==> src/rtl/krnl_msm_381_pkg.sv <==
// Types and constants shared across the MSM-381 kernel, including the
// accumulator write-back arbitration path.
package krnl_msm_381_pkg;

    typedef enum logic [1:0] {
        IDLE  = 2'd0,
        ARB   = 2'd1,
        XFER  = 2'd2,
        DRAIN = 2'd3
    } state_t;

    localparam int C_BEAT_CNT_W = 32;

    // Index width for an N-entry vector; a single entry still needs one bit.
    function automatic int idx_width(input int n);
        return (n > 1) ? $clog2(n) : 1;
    endfunction

endpackage

==> src/rtl/rr_priority_pick.sv <==
// Combinational rotated find-first-set: returns the first request at or
// above ptr, wrapping to the lowest request index when none is found.
module rr_priority_pick
    import krnl_msm_381_pkg::*;
#(
    parameter int P_N     = 2,
    parameter int P_PTR_W = idx_width(P_N)
) (
    input  logic [P_N-1:0]     req,
    input  logic [P_PTR_W-1:0] ptr,
    output logic [P_N-1:0]     grant,
    output logic               valid
);

    logic [P_N-1:0] upper_mask;
    logic [P_N-1:0] upper_req;
    logic [P_N-1:0] pick_src;

    // Prefer requests at or above ptr, isolate the lowest set bit of the chosen set.
    always_comb begin
        upper_mask = {P_N{1'b0}};
        for (int i = 0; i < P_N; i++) begin
            upper_mask[i] = (P_PTR_W'(i) >= ptr);
        end
        upper_req = req & upper_mask;
        if (upper_req != {P_N{1'b0}}) begin
            pick_src = upper_req;
        end else begin
            pick_src = req;
        end
        grant = pick_src & (~pick_src + P_N'(1'b1));
        valid = (req != {P_N{1'b0}});
    end

endmodule

==> src/rtl/bucket_frame_arbiter.sv <==
// Frame-granular round-robin arbiter that merges the accumulator bucket
// streams onto the single host write engine for one write-back job.
module bucket_frame_arbiter
    import krnl_msm_381_pkg::*;
#(
    parameter int P_NUM_ACCU   = 2,
    parameter int P_DATA_PNT_W = 384,
    parameter int P_CNT_W      = C_BEAT_CNT_W
) (
    input  logic                    clk,
    input  logic                    rst,
    input  logic                    ctrl_start_i,
    input  logic [P_NUM_ACCU-1:0]   ctrl_mask_i,
    input  logic [P_DATA_PNT_W-1:0] s_data_i [P_NUM_ACCU],
    input  logic [P_NUM_ACCU-1:0]   s_valid_i,
    input  logic [P_NUM_ACCU-1:0]   s_last_i,
    output logic [P_NUM_ACCU-1:0]   s_ready_o,
    output logic [P_DATA_PNT_W-1:0] m_data_o,
    output logic                    m_valid_o,
    output logic                    m_last_o,
    input  logic                    m_ready_i,
    output logic                    start_host_wr_o,
    output logic                    done_o,
    output logic                    busy_o,
    output logic [P_CNT_W-1:0]      beat_cnt_o
);

    localparam int               PTR_W    = idx_width(P_NUM_ACCU);
    localparam logic [PTR_W-1:0] LAST_IDX = PTR_W'(P_NUM_ACCU - 1);

    state_t                  state;
    logic [P_NUM_ACCU-1:0]   pending;
    logic [P_NUM_ACCU-1:0]   grant;
    logic [PTR_W-1:0]        rr_ptr;

    logic [P_NUM_ACCU-1:0]   cand;
    logic [P_NUM_ACCU-1:0]   pick_grant;
    logic                    pick_valid;
    logic [P_NUM_ACCU-1:0]   pending_clr;
    logic [PTR_W-1:0]        grant_idx;
    logic [PTR_W-1:0]        next_ptr;
    logic [P_DATA_PNT_W-1:0] sel_data;
    logic                    out_free;
    logic                    accept;
    logic                    last_accept;
    logic                    start_accept;

    rr_priority_pick #(
        .P_N     (P_NUM_ACCU),
        .P_PTR_W (PTR_W)
    ) u_pick (
        .req   (cand),
        .ptr   (rr_ptr),
        .grant (pick_grant),
        .valid (pick_valid)
    );

    // Source handshake, granted-beat mux and the frame-end bookkeeping terms.
    always_comb begin
        cand         = s_valid_i & pending;
        out_free     = ~m_valid_o | m_ready_i;
        start_accept = (state == IDLE) && ctrl_start_i;
        if ((state == XFER) && out_free) begin
            s_ready_o = grant;
        end else begin
            s_ready_o = {P_NUM_ACCU{1'b0}};
        end
        accept      = |(s_ready_o & s_valid_i);
        last_accept = accept && |(grant & s_last_i);
        pending_clr = pending & ~grant;
        sel_data    = {P_DATA_PNT_W{1'b0}};
        grant_idx   = {PTR_W{1'b0}};
        for (int i = 0; i < P_NUM_ACCU; i++) begin
            if (grant[i]) begin
                sel_data  = sel_data | s_data_i[i];
                grant_idx = grant_idx | PTR_W'(i);
            end else begin
                sel_data  = sel_data;
                grant_idx = grant_idx;
            end
        end
        if (grant_idx == LAST_IDX) begin
            next_ptr = {PTR_W{1'b0}};
        end else begin
            next_ptr = grant_idx + PTR_W'(1'b1);
        end
    end

    // Job sequencing: accept, arbitrate, hold grant for a frame, drain, report.
    always_ff @(posedge clk or posedge rst) begin
        if (rst) begin
            state           <= IDLE;
            pending         <= {P_NUM_ACCU{1'b0}};
            grant           <= {P_NUM_ACCU{1'b0}};
            rr_ptr          <= {PTR_W{1'b0}};
            start_host_wr_o <= 1'b0;
            done_o          <= 1'b0;
            busy_o          <= 1'b0;
        end else begin
            start_host_wr_o <= 1'b0;
            done_o          <= 1'b0;
            if (done_o) begin
                busy_o <= 1'b0;
            end
            case (state)
                IDLE: begin
                    if (ctrl_start_i) begin
                        pending         <= ctrl_mask_i;
                        rr_ptr          <= {PTR_W{1'b0}};
                        start_host_wr_o <= 1'b1;
                        busy_o          <= 1'b1;
                        state           <= (ctrl_mask_i == {P_NUM_ACCU{1'b0}}) ? DRAIN : ARB;
                    end
                end
                ARB: begin
                    if (pick_valid) begin
                        grant <= pick_grant;
                        state <= XFER;
                    end
                end
                XFER: begin
                    if (last_accept) begin
                        pending <= pending_clr;
                        rr_ptr  <= next_ptr;
                        state   <= (pending_clr != {P_NUM_ACCU{1'b0}}) ? ARB : DRAIN;
                    end
                end
                DRAIN: begin
                    if (out_free) begin
                        done_o <= 1'b1;
                        state  <= IDLE;
                    end
                end
                default: begin
                    state <= IDLE;
                end
            endcase
        end
    end

    // Single output stage; m_last marks the frame end that empties pending.
    always_ff @(posedge clk or posedge rst) begin
        if (rst) begin
            m_data_o  <= {P_DATA_PNT_W{1'b0}};
            m_valid_o <= 1'b0;
            m_last_o  <= 1'b0;
        end else if (accept) begin
            m_data_o  <= sel_data;
            m_valid_o <= 1'b1;
            m_last_o  <= last_accept && (pending_clr == {P_NUM_ACCU{1'b0}});
        end else if (m_ready_i) begin
            m_valid_o <= 1'b0;
            m_last_o  <= 1'b0;
        end
    end

    // Beats emitted on the write-engine side; cleared only by a new job.
    always_ff @(posedge clk or posedge rst) begin
        if (rst) begin
            beat_cnt_o <= {P_CNT_W{1'b0}};
        end else if (start_accept) begin
            beat_cnt_o <= {P_CNT_W{1'b0}};
        end else if (m_valid_o && m_ready_i) begin
            beat_cnt_o <= beat_cnt_o + P_CNT_W'(1'b1);
        end
    end

endmodule

==> config.mk <==
export PLATFORM = asap7
export DESIGN_NAME = bucket_frame_arbiter
export DESIGN_NICKNAME = d
export VERILOG_FILES = /design/src/rtl/krnl_msm_381_pkg.sv /design/src/rtl/rr_priority_pick.sv /design/src/rtl/bucket_frame_arbiter.sv
export SDC_FILE = /design/constraint.sdc
export NUM_CORES = 1
export LEC_CHECK = 0
export BUFFER_PORTS_ARGS = -buffer_cell BUFx2_ASAP7_75t_R
export CORE_AREA = 1 1 39.8 40
export CORNER = WC
export DETAILED_ROUTE_END_ITERATION = 6
export DIE_AREA = 0 0 40.8 41
export PLACE_DENSITY = 0.42
export SLEW_MARGIN = 20
export SYNTH_ARGS = -nofsm -noshare
export SYNTH_HDL_FRONTEND = slang
export SYNTH_HIERARCHICAL = 1
export SYNTH_MINIMUM_KEEP_SIZE = 0
export SYNTH_SLANG_ARGS = --single-unit
==> constraint.sdc <==
# times in ps, capacitances in fF
create_clock -name clk -period 3510 [get_ports clk]
set_input_delay 175.5 -clock clk [delete_from_list [all_inputs] [get_ports clk]]
set_output_delay 175.5 -clock clk [all_outputs]
set_load 5 [all_outputs]
==> asap7_excerpts/config.mk <==
# From asap7/config.mk (excerpt)
# The design's config.mk overrides what is set with ?=.
export DONT_USE_CELLS          = *x1p*_ASAP7* *xp*_ASAP7*
export DONT_USE_CELLS          += SDF* ICG*
export PLACE_DENSITY ?= 0.60
export MIN_ROUTING_LAYER       ?= M2
export MIN_CLK_ROUTING_LAYER   ?= M4
export MAX_ROUTING_LAYER       ?= M7
==> asap7_excerpts/tech.lef <==
# From asap7/lef/asap7_tech_1x_201209.lef (excerpt)
LAYER M1
  TYPE ROUTING ;
  DIRECTION VERTICAL ;
  PITCH 0.036 ;
  WIDTH 0.018 ;
END M1
LAYER M2
  TYPE ROUTING ;
  DIRECTION HORIZONTAL ;
  WIDTH 0.018 ;
  PITCH 0.045 0.036 ;
END M2
LAYER M3
  TYPE ROUTING ;
  DIRECTION VERTICAL ;
  PITCH 0.036 ;
  WIDTH 0.018 ;
END M3
LAYER M4
  TYPE ROUTING ;
  DIRECTION HORIZONTAL ;
  PITCH 0.048 ;
  WIDTH 0.024 ;
END M4
LAYER M5
  TYPE ROUTING ;
  DIRECTION VERTICAL ;
  PITCH 0.048 ;
  WIDTH 0.024 ;
END M5
LAYER M6
  TYPE ROUTING ;
  DIRECTION HORIZONTAL ;
  PITCH 0.064 ;
  WIDTH 0.032 ;
END M6
LAYER M7
  TYPE ROUTING ;
  DIRECTION VERTICAL ;
  PITCH 0.064 ;
  WIDTH 0.032 ;
  TYPE ROUTING ;
  DIRECTION VERTICAL ;
END M7
# From asap7/lef/asap7sc7p5t_28_R_1x_220121a.lef (excerpt)
SITE asap7sc7p5t
  CLASS CORE ;
  SIZE 0.054 BY 0.270 ;
END asap7sc7p5t
==> asap7_excerpts/setRC.tcl <==
# From asap7/setRC.tcl (excerpt)
# Resistance in kohm and capacitance in fF, per um of wire. Final timing uses extracted values instead.
set_layer_rc -layer M2 -resistance 4.62311E-02 -capacitance 1.84542E-01
set_layer_rc -layer M3 -resistance 3.63251E-02 -capacitance 1.53955E-01
set_layer_rc -layer M4 -resistance 2.03083E-02 -capacitance 1.89434E-01
set_layer_rc -layer M5 -resistance 1.93005E-02 -capacitance 1.71593E-01
set_layer_rc -layer M6 -resistance 1.18619E-02 -capacitance 1.76146E-01
set_layer_rc -layer M7 -resistance 1.25311E-02 -capacitance 1.47030E-01
set_wire_rc -signal -resistance 3.23151E-02 -capacitance 1.73323E-01
set_wire_rc -clock -resistance 5.13971E-02 -capacitance 1.44549E-01
==> asap7_excerpts/cells.lib <==
/* Excerpt of the cell library that the flow read, with its values unchanged. Cells: for some kinds
   of gate, the type with the most total area after synthesis of run 1. Some cells of the worst
   setup path after synthesis of run 1 are included. Delay tables are given for some arcs of that
   path. The other tables are samples, cut to their first index points. All files have the units and
   conditions of the first. Other cells, attributes and tables are omitted. */
/* asap7/lib/NLDM/asap7sc7p5t_AO_RVT_SS_nldm_211120.lib.gz */
library (asap7sc7p5t_AO_RVT_SS_nldm_211120) {
  delay_model : table_lookup;
  capacitive_load_unit (1,ff);
  leakage_power_unit : "1pW";
  time_unit : "1ps";
  voltage_unit : "1V";
  input_threshold_pct_fall : 50;
  input_threshold_pct_rise : 50;
  nom_temperature : 100;
  nom_voltage : 0.63;
  output_threshold_pct_fall : 50;
  output_threshold_pct_rise : 50;
  slew_lower_threshold_pct_fall : 10;
  slew_lower_threshold_pct_rise : 10;
  slew_upper_threshold_pct_fall : 90;
  slew_upper_threshold_pct_rise : 90;
  operating_conditions (PVT_0P63V_100C) {
    process : 1;
    temperature : 100;
    voltage : 0.63;
  }
  power_lut_template (power_template_7x7_x1) {
    variable_1 : input_transition_time;
    variable_2 : total_output_net_capacitance;
  }
  cell (AO221x1_ASAP7_75t_R) {
    area : 0.1458;
    leakage_power () {
      value : 1552.65;
    }
    pin (Y) {
      direction : output;
      function : "(A1 * A2) + (B1 * B2) + (C)";
      internal_power () {
        related_pin : "C";
        when : "(!A1 * !A2 * !B1 * !B2)";
        rise_power (power_template_7x7_x1) {
          index_1 ("5, 10");
          index_2 ("0.72, 1.44, 2.88");
          values ( \
            "0.0803944, 0.0831683, 0.0856545", \
            "0.0791177, 0.0819606, 0.0845403" \
          );
        }
      }
    }
    pin (A1) {
      direction : input;
      capacitance : 0.437155;
      rise_capacitance : 0.434319;
      fall_capacitance : 0.437155;
    }
    pin (A2) {
      direction : input;
      capacitance : 0.404668;
      rise_capacitance : 0.403759;
      fall_capacitance : 0.404668;
    }
    pin (B1) {
      direction : input;
      capacitance : 0.483656;
      rise_capacitance : 0.483545;
      fall_capacitance : 0.483656;
    }
    pin (B2) {
      direction : input;
      capacitance : 0.451061;
      rise_capacitance : 0.451061;
      fall_capacitance : 0.44697;
    }
    pin (C) {
      direction : input;
      capacitance : 0.447895;
      rise_capacitance : 0.443705;
      fall_capacitance : 0.447895;
    }
  }
}
/* asap7/lib/NLDM/asap7sc7p5t_INVBUF_RVT_SS_nldm_220122.lib.gz */
library (asap7sc7p5t_INVBUF_RVT_SS_nldm_211120) {
  lu_table_template (delay_template_7x7_x1) {
    variable_1 : input_net_transition;
    variable_2 : total_output_net_capacitance;
  }
  cell (BUFx2_ASAP7_75t_R) {
    area : 0.0729;
    leakage_power () {
      value : 1885.9;
    }
    pin (Y) {
      direction : output;
      function : "A";
      timing () {
        related_pin : "A";
        timing_sense : positive_unate;
        timing_type : combinational;
        cell_rise (delay_template_7x7_x1) {
          index_1 ("5, 10, 20, 40, 80, 160, 320");
          index_2 ("1.44, 2.88, 5.76, 11.52, 23.04, 46.08, 92.16");
          values ( \
            "24.4071, 29.7048, 39.3654, 58.0474, 95.0163, 168.819, 316.285", \
            "26.3042, 31.6256, 41.1868, 59.9505, 96.839, 170.67, 318.201", \
            "29.897, 35.1704, 44.8399, 63.53, 100.531, 174.337, 321.807", \
            "36.702, 41.9959, 51.6744, 70.2806, 107.291, 181.112, 328.579", \
            "46.8935, 52.3365, 62.1418, 80.8792, 117.768, 191.583, 339.081", \
            "60.9308, 66.7068, 76.5867, 95.437, 132.318, 205.994, 353.48", \
            "79.8397, 86.3696, 96.8407, 115.442, 152.355, 226.391, 373.977" \
          );
        }
      }
    }
    pin (A) {
      direction : input;
      capacitance : 0.5065;
      rise_capacitance : 0.5065;
      fall_capacitance : 0.506375;
    }
  }
  cell (INVx1_ASAP7_75t_R) {
    area : 0.04374;
    leakage_power () {
      value : 707.158;
    }
    pin (Y) {
      direction : output;
      function : "!A";
      timing () {
        related_pin : "A";
        timing_sense : negative_unate;
        timing_type : combinational;
        cell_rise (delay_template_7x7_x1) {
          index_1 ("5, 10, 20, 40, 80, 160, 320");
          index_2 ("0.72, 1.44, 2.88, 5.76, 11.52, 23.04, 46.08");
          values ( \
            "9.93603, 14.6233, 23.8787, 42.3144, 79.1168, 152.711, 299.817", \
            "11.7055, 16.4251, 25.6911, 44.1006, 80.8881, 154.471, 301.598", \
            "15.21, 20.0288, 29.3156, 47.7034, 84.4857, 158.116, 305.027", \
            "20.1677, 26.8262, 36.9058, 55.3468, 92.0173, 165.379, 312.396", \
            "26.7299, 36.0015, 49.924, 70.5385, 107.323, 180.453, 327.172", \
            "35.0102, 47.861, 67.3146, 96.2208, 137.845, 211.234, 357.597", \
            "45.5214, 63.2034, 89.6068, 130.32, 188.379, 272.288, 419.513" \
          );
        }
      }
    }
    pin (A) {
      direction : input;
      capacitance : 0.578766;
      rise_capacitance : 0.578766;
      fall_capacitance : 0.578112;
    }
  }
}
/* asap7/lib/NLDM/asap7sc7p5t_OA_RVT_SS_nldm_211120.lib.gz */
library (asap7sc7p5t_OA_RVT_SS_nldm_211120) {
  cell (OA21x2_ASAP7_75t_R) {
    area : 0.10206;
    leakage_power () {
      value : 2495.68;
    }
    pin (Y) {
      direction : output;
      function : "(A1 * B) + (A2 * B)";
    }
    pin (A1) {
      direction : input;
      capacitance : 0.513005;
      rise_capacitance : 0.508331;
      fall_capacitance : 0.513005;
    }
    pin (A2) {
      direction : input;
      capacitance : 0.542924;
      rise_capacitance : 0.542924;
      fall_capacitance : 0.542145;
    }
    pin (B) {
      direction : input;
      capacitance : 0.531608;
      rise_capacitance : 0.531608;
      fall_capacitance : 0.525547;
    }
  }
}
/* asap7/lib/NLDM/asap7sc7p5t_SEQ_RVT_SS_nldm_220123.lib */
library (asap7sc7p5t_SEQ_RVT_SS_nldm_220123) {
  lu_table_template (delay_template_7x7) {
    variable_1 : input_net_transition;
    variable_2 : total_output_net_capacitance;
  }
  power_lut_template (passive_power_template_7x1) {
    variable_1 : input_transition_time;
  }
  cell (DFFASRHQNx1_ASAP7_75t_R) {
    area : 0.37908;
    leakage_power () {
      value : 4004.39;
    }
    pin (QN) {
      direction : output;
      function : "IQN";
      timing () {
        related_pin : "CLK";
        timing_sense : non_unate;
        timing_type : rising_edge;
        cell_fall (delay_template_7x7) {
          index_1 ("5, 10, 20, 40, 80, 160, 320");
          index_2 ("0.72, 1.44, 2.88, 5.76, 11.52, 23.04, 46.08");
          values ( \
            "80.3453, 89.6984, 103.894, 124.444, 157.11, 215.258, 327.35", \
            "82.1774, 91.5516, 105.75, 126.286, 158.988, 217.08, 329.112", \
            "85.879, 95.2297, 109.433, 129.978, 162.66, 220.817, 332.963", \
            "92.7843, 102.134, 116.347, 136.878, 169.595, 227.733, 339.94", \
            "103.8, 113.186, 127.4, 147.952, 180.674, 238.76, 350.848", \
            "119.48, 128.851, 143.06, 163.615, 196.357, 254.443, 366.515", \
            "141.763, 151.05, 165.217, 185.76, 218.484, 276.574, 388.898" \
          );
        }
      }
    }
    pin (CLK) {
      direction : input;
      capacitance : 0.433982;
      rise_capacitance : 0.433982;
      fall_capacitance : 0.433396;
      internal_power () {
        when : "(!D * !RESETN * !SETN * !QN)";
        rise_power (passive_power_template_7x1) {
          index_1 ("5, 10, 20");
          values ( \
            "0.212268, 0.210696, 0.208206" \
          );
        }
      }
    }
    pin (D) {
      direction : input;
      capacitance : 0.527811;
      rise_capacitance : 0.527811;
      fall_capacitance : 0.521693;
    }
    pin (RESETN) {
      direction : input;
      capacitance : 0.704025;
      rise_capacitance : 0.704025;
      fall_capacitance : 0.701066;
    }
    pin (SETN) {
      direction : input;
      capacitance : 1.02641;
      rise_capacitance : 1.02641;
      fall_capacitance : 1.0259;
    }
    ff (IQN,IQNN) {
      clear : "!SETN";
      clocked_on : "CLK";
      next_state : "!D";
      preset : "!RESETN";
    }
  }
}
# Cells and area after synthesis of run 1, for the excerpt's cell types
[synth_cell_usage]
columns = ["cell", "count", "area_um2"]
rows = [
  ["DFFASRHQNx1", 428, 162.246],
  ["AO221x1", 384, 55.987],
  ["OA21x2", 390, 39.803],
  ["INVx1", 436, 19.071],
  ["BUFx2", 175, 12.758],
  ["other types (32)", 166, 17.379],
  ["all cells", 1979, 307.244],
]

# Slew, load and delay along the worst setup path after synthesis of run 1
# OpenSTA, ideal clock, no wires.
[synth_launch]
path_kind = "register to output"
launch_clock_arrival_ps = 0.0
[synth_arcs]
columns = ["cell", "pins", "edge_in_out", "in_slew_ps", "fanout", "load_fF", "arc_delay_ps"]
rows = [
  ["DFFASRHQNx1", "CLK -> QN", "rise -> fall", 0.0, 4, 2.99, 102.9],
  ["INVx1", "A -> Y", "fall -> rise", 61.2, 10, 4.84, 57.2],
  ["BUFx2", "A -> Y", "rise -> rise", 79.8, 10, 4.83, 58.9],
  ["BUFx2", "A -> Y", "rise -> rise", 41.5, 10, 4.51, 47.8],
  ["AND2x2", "A -> Y", "rise -> rise", 38.0, 1, 5.00, 49.7],
]
[synth_capture]
arrival_time_ps = 316.5
t_required_ps = 3334.5
path_slack_ps = 3018.0

==> results of run 1 <==
==> sequential cells by signal, summed over array words and instances (netlist names) <==
signal / flops
m_last_o: 1
m_valid_o: 1
pending: 2
m_data_o: 384
grant: 2
state: 2
done_o: 1
start_host_wr_o: 1
busy_o: 1
beat_cnt_o: 32
rr_ptr: 1
==> power breakdown <==
group          switching, mW  internal, mW
clock network         0.0448        0.0594
logic                  0.242         0.162
registers             0.0153         0.193
total                  0.302         0.415
==> cells in the mapped netlist <==
| cell type | n | share of area, % |
|---|---|---|
| BUFx2 | 175 | 4.2 |
| OA21x2 | 390 | 13 |
| OR3x2 | 3 | 0.10 |
| OR5x1 | 6 | 0.23 |
| BUFx4f | 2 | 0.076 |
| NOR2x1 | 5 | 0.14 |
| OA211x2 | 5 | 0.19 |
| NAND2x1 | 7 | 0.20 |
| OAI21x1 | 7 | 0.27 |
| AND5x1 | 2 | 0.076 |
| DFFASRHQNx1 | 428 | 53 |
| NOR3x1 | 2 | 0.10 |
| AND3x1 | 11 | 0.31 |
| OR4x1 | 13 | 0.43 |
| AND2x2 | 23 | 0.65 |
| AO221x1 | 384 | 18 |
| TIEHIx1 | 1 | 0.014 |
| AO22x1 | 2 | 0.085 |
| INVx2 | 1 | 0.019 |
| AO31x2 | 1 | 0.076 |
| AOI22x1 | 1 | 0.047 |
| NAND3x1 | 1 | 0.052 |
| OA33x2 | 1 | 0.047 |
| AO21x2 | 2 | 0.066 |
| AOI211x1 | 1 | 0.057 |
| BUFx3 | 3 | 0.085 |
| OR4x2 | 3 | 0.11 |
| XNOR2x2 | 12 | 0.63 |
| OR2x4 | 1 | 0.038 |
| AOI21x1 | 3 | 0.11 |
| INVx1 | 436 | 6.2 |
| AO32x1 | 2 | 0.076 |
| OR3x1 | 25 | 0.71 |
| OR2x2 | 2 | 0.057 |
| XNOR2x1 | 2 | 0.11 |
| AND3x2 | 4 | 0.13 |
| AO21x1 | 12 | 0.34 |
==> kinds of logic (layout without fill, tap and decap cells) <==
group / count (synthesis) / after routing
simple gates: 108 / 108
buf+inv: 617 / 1739
compound gates: 811 / 811
xor+xnor: 14 / 14
other cells: 1 / 428
flops: 428 / 428
==> worst paths after layout <==
| check | startpoint | to | slack (ps) | depth (start not counted) |
|---|---|---|---|---|
| max | grant[1] | m_data_o[99] | 2573 | 7 |
| min | ctrl_mask_i[1] | pending[1] | 58 | 2 |
| max reg2reg | grant[1] | m_data_o[99] | 2573 | 7 |
| min reg2reg | busy_o | busy_o | 103 | 2 |
| max in group asynchronous | rst | m_data_o[342] | 2905 | 9 |
| min in group asynchronous | rst | m_data_o[155] | 66 | 2 |
==> metrics by stage <==
step                setup WS (ps)  hold slack, ps  util (%)  cells
finish                       2573            57.7      28.7   3889
global route                 2537            44.3      28.7   3889
CTS                          2597            44.2      28.4   3872
detailed placement           2609             103      27.5   3817
global placement             2611             102      27.5   3815
floorplan                    1236             101         -   2406
==> cell usage in the layout (no fill, tap or decap), types with 3 or more instances in the layout <==
cell,Yosys,routed
BUFx2,175,1206
INVx1,436,433
DFFASRHQNx1,428,428
TIEHIx1,1,428
OA21x2,390,390
AO221x1,384,384
BUFx16f,0,38
OR3x1,25,25
AND2x2,23,23
OR4x1,13,13
XNOR2x2,12,12
AO21x1,12,12
BUFx8,0,12
BUFx5,0,12
AND3x1,11,11
BUFx6f,0,10
BUFx10,0,8
NAND2x1,7,7
OAI21x1,7,7
INVx4,0,6
OR5x1,6,6
OA211x2,5,5
NOR2x1,5,5
AND3x2,4,4
BUFx12f,0,4
BUFx3,3,4
OR3x2,3,3
AOI21x1,3,3
OR4x2,3,3
==> final cells by class <==
type	instances	area share (%)
sequential	428	37.5
multi-input combinational	933	26.0
timing repair buffer	1247	22.2
inverter	437	4.45
tie	428	4.32
clock buffer	48	2.87
tap	361	2.43
clock inverter	7	0.306
==> routing by layer <==
layer / up-vias / wire length (um) / part of all wire (%)
M2: 15000 / 4440 / 32
M4: 777 / 2550 / 18
M7: - / 0 / 0
M6: 0 / 1 / 0.0072
M5: 6 / 1480 / 11
M1: 9658 / - / -
M3: 2619 / 5450 / 39
==> critical path, stage by stage (launching register included) <==
cell         delay, ps
DFFASRHQNx1        127
INVx4               92
AO22x1              77
AND2x2             109
BUFx2              100
BUFx5               99
BUFx5              138
OA21x2              70
==> metrics.json, run 1 <==
{
  "maxSlewHeadroom_pct": 25.4,
  "die-width_um": 40.8,
  "detailed_route_wire_length_um": 13900,
  "post_cts_resized": 0,
  "drv_cap": 0,
  "syn_inst": 1979,
  "floorplan.die_area_sq_mm": 0.00167,
  "fmax_mhz": 1070,
  "routed-via-count": 28000,
  "detail_route.drc_violations": 0,
  "worst-path-max-fanout": 82,
  "detailed_place.area_sq_um": 415,
  "grt_first_pass_wirelength_um": 18500,
  "dp_hpwl_um": 10900,
  "core_region_area_sq_mm": 0.00151,
  "worstMarginPinSlew_ps": 239,
  "final_min_period_over_clock_period_pct": 26.7,
  "htree_num_levels": 1,
  "mappedNetlistArea_sq_um": 307,
  "start_util_pct": 20.4,
  "total_power_mw": 0.721,
  "setup_viol": 0,
  "worst_ep_required_time_ps": 3623,
  "syn_area_per_cell_sq_um": 0.155,
  "tns_ps": 0,
  "drt-wirelength-per-cell_um": 3.58,
  "yosys.area_share.simple_pct": 3.36,
  "hold_buffers": 0,
  "status": "finished, final reports clean",
  "finClkSkew_ps": 17.4,
  "placement.io_buffers": 1200,
  "detail-route-antenna-nets": 0,
  "grt_pass1_vias": 24900,
  "gr-usage-all-layers_pct": 9.41,
  "number_of_sinks_handled_by_clock_tree_synthesis": 428,
  "antenna-diode-count": 0,
  "cellPowerDensity_mw_per_mm2": 1660,
  "cts_tree": "built",
  "layout.filler_cells": 7229,
  "fp-row-count": 144,
  "grt-ovfl-total": 0,
  "grt-busiest-layer": "M2",
  "synth_seq_cells": 428,
  "grt_start_max_net_pins": 95,
  "cts_max_path_buffers": 3,
  "detail_route.vias_per_cell": 7.21,
  "final_area_sq_um": 433,
  "timing_worst_setup_path_type": "reg -> reg",
  "clkSlewWorstSetupHoldPaths_ps": 24,
  "seq_area_frac_synth_pct": 52.8,
  "multi_input_area_sq_um": 113,
  "clock_tree.root_cell": "BUFx8",
  "hold_viol_final": 0,
  "drv_slew": 0,
  "area.growth.synth_to_final_pct": 41.0,
  "worst-endpoint-arrival_ps": 1051,
  "routabilityCongestion": 0.600,
  "grt_util_m2_pct": 18.6,
  "dr.first_iter.drc_count": 1191,
  "global_routing_usage_on_m3_pct": 15.8,
  "share_of_the_synthesized_area_in_compound_gates_ao_oa_aoi_oai_pct": 32.5,
  "post-cts-setup-buffers": 0,
  "cts-buffers-inserted": 30,
  "dominant_combinational_cell_family_by_area_after_synthesis": "compound AO/OA/AOI/OAI gates",
  "grt_util_m4_pct": 7.50,
  "start_kind": "register",
  "fin_nets": 4283,
  "static-leakage-power_nw": 4150,
  "endpoint_kind": "register",
  "yosys.area_share.adder_pct": 0,
  "hp-class": "in -> reg",
  "synth_warn": 33,
  "area.sequential_sq_um": 162,
  "synthXorXnorAreaFrac_pct": 0.740,
  "synthDistinctLibCells": 37,
  "rsz0062_at_grt": "false",
  "worst_skew_pair.late_latency_ps": 154,
  "detail_route.first_pass.iterations": 5,
  "pin_count": 1201,
  "die_h_um": 41,
  "min_period_ps": 937,
  "ir_worst_vdd_v": 0.000446,
  "post_route_cells_drive_above_1_share_pct": 49.7
}
No activity file was read; power rests on OpenSTA's default activity.
==> inputs of run 2 (changes only) <==
Settings changed: ABC_AREA from default to 1, CORE_AREA 1 1 39.8 40 to 1 1 39.7 39.9, DIE_AREA 0 0 40.8 41 to 0 0 40.7 40.9, PLACE_DENSITY 0.42 to 0.45.
Clock period 3510 ps to 928 ps, I/O delays scaled along.
==> run 2 against run 1 <==
Compared with the run above:
- fmax up 35%
- cell area increased by 35%
- sequential power grew to 3.5 times the previous value
- clock power rose to 3.5 times the previous value
- sequential cell count unchanged
- total power grew to 3.8 times the previous value
- global-route usage rose by 0.42 points
- via count is 32% higher
- clock-buffer cell count stayed put
- core utilization rose by 11 points
- largest power group unchanged
- highest routed layer unchanged
==> metrics.json, run 2 <==
{
  "syn_area_per_cell_sq_um": 0.140,
  "start_util_pct": 23.1,
  "timing_worst_setup_path_type": "reg -> reg",
  "synth_warn": 33,
  "hp-class": "in -> reg",
  "cp_slowest_stage_delay_ps": 121,
  "clock_tree.root_cell": "BUFx8",
  "detail-route-antenna-nets": 0,
  "clkSlewWorstSetupHoldPaths_ps": 25,
  "post-cts-setup-buffers": 0,
  "layout_commonest_cell": "BUFx2",
  "status": "finished, final reports clean",
  "async_flop_share_pct": 100,
  "seq_area_frac_synth_pct": 47.1,
  "dpl.cell_count": 4306,
  "mostFrequentLayoutCells": "2,919 x BUFx2, 452 x NOR2x1, 441 x INVx1",
  "detail_route.vias_per_cell": 6.09,
  "ff2ff_path_depth": 8,
  "min_period_ps": 693,
  "tns_ps": 0,
  "worst_skew_pair.late_latency_ps": 153,
  "cts_max_path_buffers": 3,
  "syn_inst": 2454,
  "internal-power_mw": 1.59,
  "registers.top_by_ff_count": "m_data_o",
  "power.net_switching_mw": 1.13,
  "worst-endpoint-arrival_ps": 801,
  "share_comb_of_total_power_pct": 59.7,
  "endpoint_kind": "register",
  "grt-ovfl-total": 0,
  "final_area_sq_um": 586,
  "htree_num_levels": 1,
  "number_of_sinks_handled_by_clock_tree_synthesis": 428,
  "critical_path.most_common_cell": "BUFx2",
  "power.clock.fraction_pct": 13.5,
  "detailed_route_wire_length_um": 14700,
  "core_region_area_sq_mm": 0.00149,
  "rsz0062_at_grt": "false",
  "floorplan.die_area_sq_mm": 0.00166,
  "detailed_place.area_sq_um": 448,
  "routed-via-count": 37000,
  "hold-path-cell-count": 5,
  "cts-buffers-inserted": 28,
  "cellPowerDensity_mw_per_mm2": 4650,
  "pin_count": 1201,
  "cts_tree": "built",
  "placement.io_buffers": 1200,
  "synth_seq_cells": 428,
  "swShare_pct": 41.3,
  "dr.first_iter.drc_count": 640,
  "crit-reg2reg-capture": "m_data_o[130]",
  "die_h_um": 40.9,
  "post_route_cells_drive_above_1_share_pct": 56.8,
  "ir_worst_vdd_v": 0.00220,
  "fmax_mhz": 1440,
  "setup_viol": 0,
  "synth_top_area_cell": "DFFASRHQNx1",
  "grt_pass1_vias": 30600,
  "worst-path-max-fanout": 52,
  "largest_register_ff_count": 384,
  "routabilityCongestion": 0.633,
  "timing.critical_path.cells": "INVx4 > BUFx2 > BUFx5 > BUFx16f > AO22x1 > BUFx2 > AO21x2 > BUFx2",
  "mappedNetlistArea_sq_um": 344,
  "drv_slew": 0,
  "crit-reg2reg-launch": "grant[0]",
  "worstHoldStart": "s_data_i[621]",
  "worst_hold_path_endpoint": "m_data_o[237]",
  "hold_buffers": 875,
  "final_cell_count_no_fill": 6063,
  "detail_route.first_pass.iterations": 4,
  "grt_first_pass_wirelength_um": 19700,
  "drt-wirelength-per-cell_um": 2.43,
  "detail_route.drc_violations": 0,
  "synth_top_cell_area_share_pct": 47.1,
  "maxSlewHeadroom_pct": 15.1,
  "fin_nets": 6461,
  "ys_dominant_reg_cell": "DFFASRHQNx1",
  "synth_most_common_cell": "NOR2x1",
  "hold_viol_final": 0,
  "gr-usage-all-layers_pct": 9.83,
  "fp-row-count": 143,
  "fin_hold_ws_ps": 6.49,
  "drv_cap": 0,
  "antenna-diode-count": 0,
  "synthDistinctLibCells": 31,
  "final_min_period_over_clock_period_pct": 74.6,
  "area.growth.synth_to_final_pct": 70.4,
  "grt_start_max_net_pins": 125,
  "slowest_stage": "DFFASRHQNx1",
  "total_power_mw": 2.73,
  "post_synth_main_area_contributors": "DFFASRHQNx1 47%, AO22x1 15%, NOR2x1 11%",
  "synth_top_cells_by_count": "452 x NOR2x1, 445 x INVx1, 428 x DFFASRHQNx1",
  "finClkSkew_ps": 18.6,
  "static-leakage-power_nw": 6880,
  "dp_hpwl_um": 11200,
  "worstMarginPinSlew_ps": 272,
  "sequential_group_share_of_total_power_pct": 26.8,
  "internal_reg_to_reg_setup_slack_ps": 235,
  "reg.largest.list": "m_data_o x384, beat_cnt_o x32",
  "die-width_um": 40.7,
  "start_kind": "register",
  "worst_ep_required_time_ps": 1036
}
run 2: changes by cell type after synthesis, moves of 17 or more:
cell / delta
AO221x1: -384
OR3x1: -18
BUFx2: -44
OA21x2: -386
OAI21x1: +21
BUFx12f: +22
AO22x1: +382
NOR2x1: +447
BUFx3: +17
NAND2x1: +42
AO21x2: +198
AO21x1: +187
run 2: area by class of cell:
class                   instances  area (sq um)
fillers                      7959           907
repair buffers               2947           218
flip-flops and latches        428           162
multi-input cells            1402           145
inverters                     448          19.9
tie cells                     428          18.7
clock buffers                  48          11.7
well taps                     358          10.4
clock inverters                 4         0.365
run 2: power by group through the flow:
stage / clock [mW] / sequential [mW] / combinational, mW
after floorplan: 0 / 0.717 / 0.949
after global placement: 0 / 0.737 / 1.27
after detailed placement: 0 / 0.735 / 1.27
after CTS: 0.378 / 0.730 / 1.46
after global routing: 0.391 / 0.741 / 1.70
final: 0.369 / 0.730 / 1.63
run 2: cell families after synthesis:
logic type / count (synthesis) / share of synthesized area [%]
DFF: 428 / 47.1
buffers and inverters: 623 / 10.7
other: 1 / 0.0127
AOI/OAI and AO/OA: 831 / 27.3
and+or+nand+nor: 571 / 14.8
run 2: through the flow:
stage | util, % | setup WS [ps]
2_1_floorplan | - | 199
3_3_place_gp | 30.0 | 277
3_5_place_dp | 30.0 | 273
4_1_cts | 35.1 | 242
5_1_grt | 39.3 | 214
6_report | 39.3 | 235
run 2: worst max-delay path: cells and delay by family (launching register included):
| family | cells | cell delay (ps) |
|---|---|---|
| flops | 1 | 121 |
| compound gates | 2 | 79 |
| buf+inv | 6 | 399 |
run 2: how the worst max path moves through the flow:
stage / start / end / slack [ps] / depth (start not counted)
global placement: state[1] / m_data_o[52] / 277 / 8
floorplan: rst / beat_cnt_o[0] / 199 / 1
global route: grant[0] / m_data_o[68] / 214 / 8
CTS: state[1] / m_data_o[171] / 242 / 9
detailed placement: state[1] / m_data_o[377] / 273 / 8
finish: grant[0] / m_data_o[130] / 235 / 8
run 2: metal layers:
metal | GRT usage, % | vias to the layer above | wire length, um
M7 | 0 | - | 0
M6 | 0 | 0 | 3
M5 | 4.63 | 6 | 1080
M4 | 5.79 | 751 | 1950
M3 | 17.7 | 2580 | 6430
M2 | 20.7 | 19600 | 5280
M1 | - | 14100 | -
==> inputs of run 3 (changes only) <==
Settings changed: CORE_AREA 1 1 39.7 39.9 to 1 1 40.6 40.8, DIE_AREA 0 0 40.7 40.9 to 0 0 41.6 41.8.
Clock period 928 ps to 631 ps, I/O delays scaled along.
==> run 3 against run 2 <==
Compared with the run above:
- global-route usage fell by 0.38 points
- clock-buffer cell count fell by 7
- cell count rose by 4.4%
- combinational power is 48% higher
- worst setup slack got worse by 200 ps
- wire length up 2.8%
- die area rose by 4.5%
- total power grew 48%
- sequential share of layout area decreased by 0.85 points
- highest routed layer unchanged
- cell area is 3.2% higher
- sequential power is 47% higher
==> metrics.json, run 3 (synthesis results as in run 2) <==
{
  "detail_route.drc_violations": 0,
  "fmax_mhz": 1680,
  "grt_first_pass_wirelength_um": 19900,
  "worst_hold_path_endpoint": "m_data_o[36]",
  "clkSlewWorstSetupHoldPaths_ps": 25,
  "critPathTopFamily": "buffers and inverters",
  "hold_buffers": 879,
  "worst-endpoint-arrival_ps": 739,
  "die-width_um": 41.6,
  "total_power_mw": 4.02,
  "antenna-diode-count": 0,
  "cp_slowest_stage_delay_ps": 122,
  "hp-class": "in -> reg",
  "pin_count": 1201,
  "dr.first_iter.drc_count": 714,
  "ir_worst_vdd_v": 0.00212,
  "fp-row-count": 147,
  "cts_tree": "built",
  "reg.largest.list": "m_data_o x384, beat_cnt_o x32",
  "hold_viol_final": 0,
  "cellPowerDensity_mw_per_mm2": 6650,
  "maxSlewHeadroom_pct": 22.7,
  "place_ws_ps": 79.4,
  "fin_nets": 6721,
  "fin_hold_ws_ps": 1.39,
  "layout.filler_cells": 8084,
  "endpoint_kind": "register",
  "start_kind": "register",
  "dp_hpwl_um": 11300,
  "drv_cap": 0,
  "floorplan.die_area_sq_mm": 0.00174,
  "number_of_sinks_handled_by_clock_tree_synthesis": 428,
  "core_region_area_sq_mm": 0.00157,
  "status": "finished, final reports clean",
  "mostFrequentLayoutCells": "3,166 x BUFx2, 452 x NOR2x1, 441 x INVx1",
  "worst_skew_pair.late_latency_ps": 159,
  "largest_register_ff_count": 384,
  "area.growth.synth_to_final_pct": 75.8,
  "min_period_ps": 597,
  "dpl.cell_count": 4337,
  "rsz0062_at_grt": "false",
  "timing.critical_path.cells": "INVx2 > NAND2x2 > NOR2x2 > NAND3x1 > NAND2x2 > BUFx6f > BUFx6f > NOR2x1 > AO21x2 > BUFx2",
  "die_h_um": 41.8,
  "final_min_period_over_clock_period_pct": 94.6,
  "worstMarginPinSlew_ps": 247,
  "final_cell_count_no_fill": 6331,
  "gr-usage-all-layers_pct": 9.45,
  "detail_route.first_pass.iterations": 4,
  "layout_commonest_cell": "BUFx2",
  "buf_inv_on_cp": 4,
  "htree_num_levels": 1,
  "worst_slack_ps": 34.1,
  "crit-reg2reg-launch": "state[1]",
  "clock_tree.root_cell": "BUFx8",
  "setup_viol": 0,
  "start_util_pct": 21.9,
  "crit-reg2reg-capture": "m_data_o[371]",
  "worst-path-max-fanout": 66,
  "detailed_route_wire_length_um": 15100,
  "detail-route-antenna-nets": 0,
  "worst_ep_required_time_ps": 773,
  "timing_worst_setup_path_type": "reg -> reg",
  "drt-wirelength-per-cell_um": 2.39,
  "static-leakage-power_nw": 7140,
  "detail_route.vias_per_cell": 6.02,
  "placement.io_buffers": 1200,
  "post-cts-setup-buffers": 0,
  "worstHoldStart": "s_data_i[420]",
  "ff2ff_path_depth": 10,
  "slowest_stage": "DFFASRHQNx1",
  "routabilityCongestion": 0.620,
  "routed-via-count": 38100,
  "drv_slew": 0,
  "internal_reg_to_reg_setup_slack_ps": 34,
  "cts-buffers-inserted": 29,
  "grt-ovfl-total": 0,
  "grt_pass1_vias": 31200,
  "finClkSkew_ps": 24.3,
  "cts_max_path_buffers": 3,
  "grt_start_max_net_pins": 107,
  "hold-path-cell-count": 5,
  "tns_ps": 0,
  "registers.top_by_ff_count": "m_data_o",
  "post_route_cells_drive_above_1_share_pct": 58.6
}
[run 3: changes by cell type in the layout (fill, tap and decap cells not counted), sizes merged]
cell and delta:
INV +6, BUF +252
[run 3: area by class of cell]
class                           count  area [sq um]  area share [%]
Tap cell                          368          10.7            1.77
Sequential cell                   428           162            26.8
Multi-Input combinational cell   1402           145            23.9
Clock inverter                     10         0.889           0.147
Timing Repair Buffer             3206           237            39.2
Tie cell                          428          18.7            3.09
Inverter                          448          19.9            3.29
Clock buffer                       41          10.7            1.77
[run 3: metrics by stage]
| stage | utilization (%) | area, sq um |
|---|---|---|
| floorplan | - | 363 |
| finish | 38.6 | 605 |
| global placement | 28.7 | 450 |
| global route | 38.6 | 605 |
| detailed placement | 28.7 | 450 |
| CTS | 33.5 | 526 |
[run 3: power by group]
part / internal (mW) / switching (mW)
Sequential: 0.888 / 0.182
Combinational: 1.18 / 1.24
Clock: 0.285 / 0.246
Total: 2.35 / 1.67
[run 3: how the worst max path moves through the flow]
stage	from	depth (start not counted)	end
finish	state[1]	10	m_data_o[371]
global route	state[1]	10	m_data_o[42]
CTS	state[0]	9	m_data_o[125]
detailed placement	state[0]	8	m_data_o[125]
global placement	state[0]	8	m_data_o[100]
floorplan	rst	1	beat_cnt_o[0]
[run 3: metal layers]
| metal | vias up | global-route usage, % | wire length [um] |
|---|---|---|---|
| M2 | 20200 | 19.9 | 5410 |
| M7 | - | 0 | 0 |
| M1 | 14600 | - | - |
| M6 | 0 | 0 | 2 |
| M4 | 745 | 5.13 | 1930 |
| M3 | 2636 | 17.5 | 6780 |
| M5 | 6 | 4.30 | 1030 |
[run 3: worst reg2reg max path, delay by kind of cell (launching register included)]
family	cells	stage delay (ps)
DFF	1	122
AOI/OAI and AO/OA	1	45
and+or+nand+nor	5	217
buffers and inverters	4	202
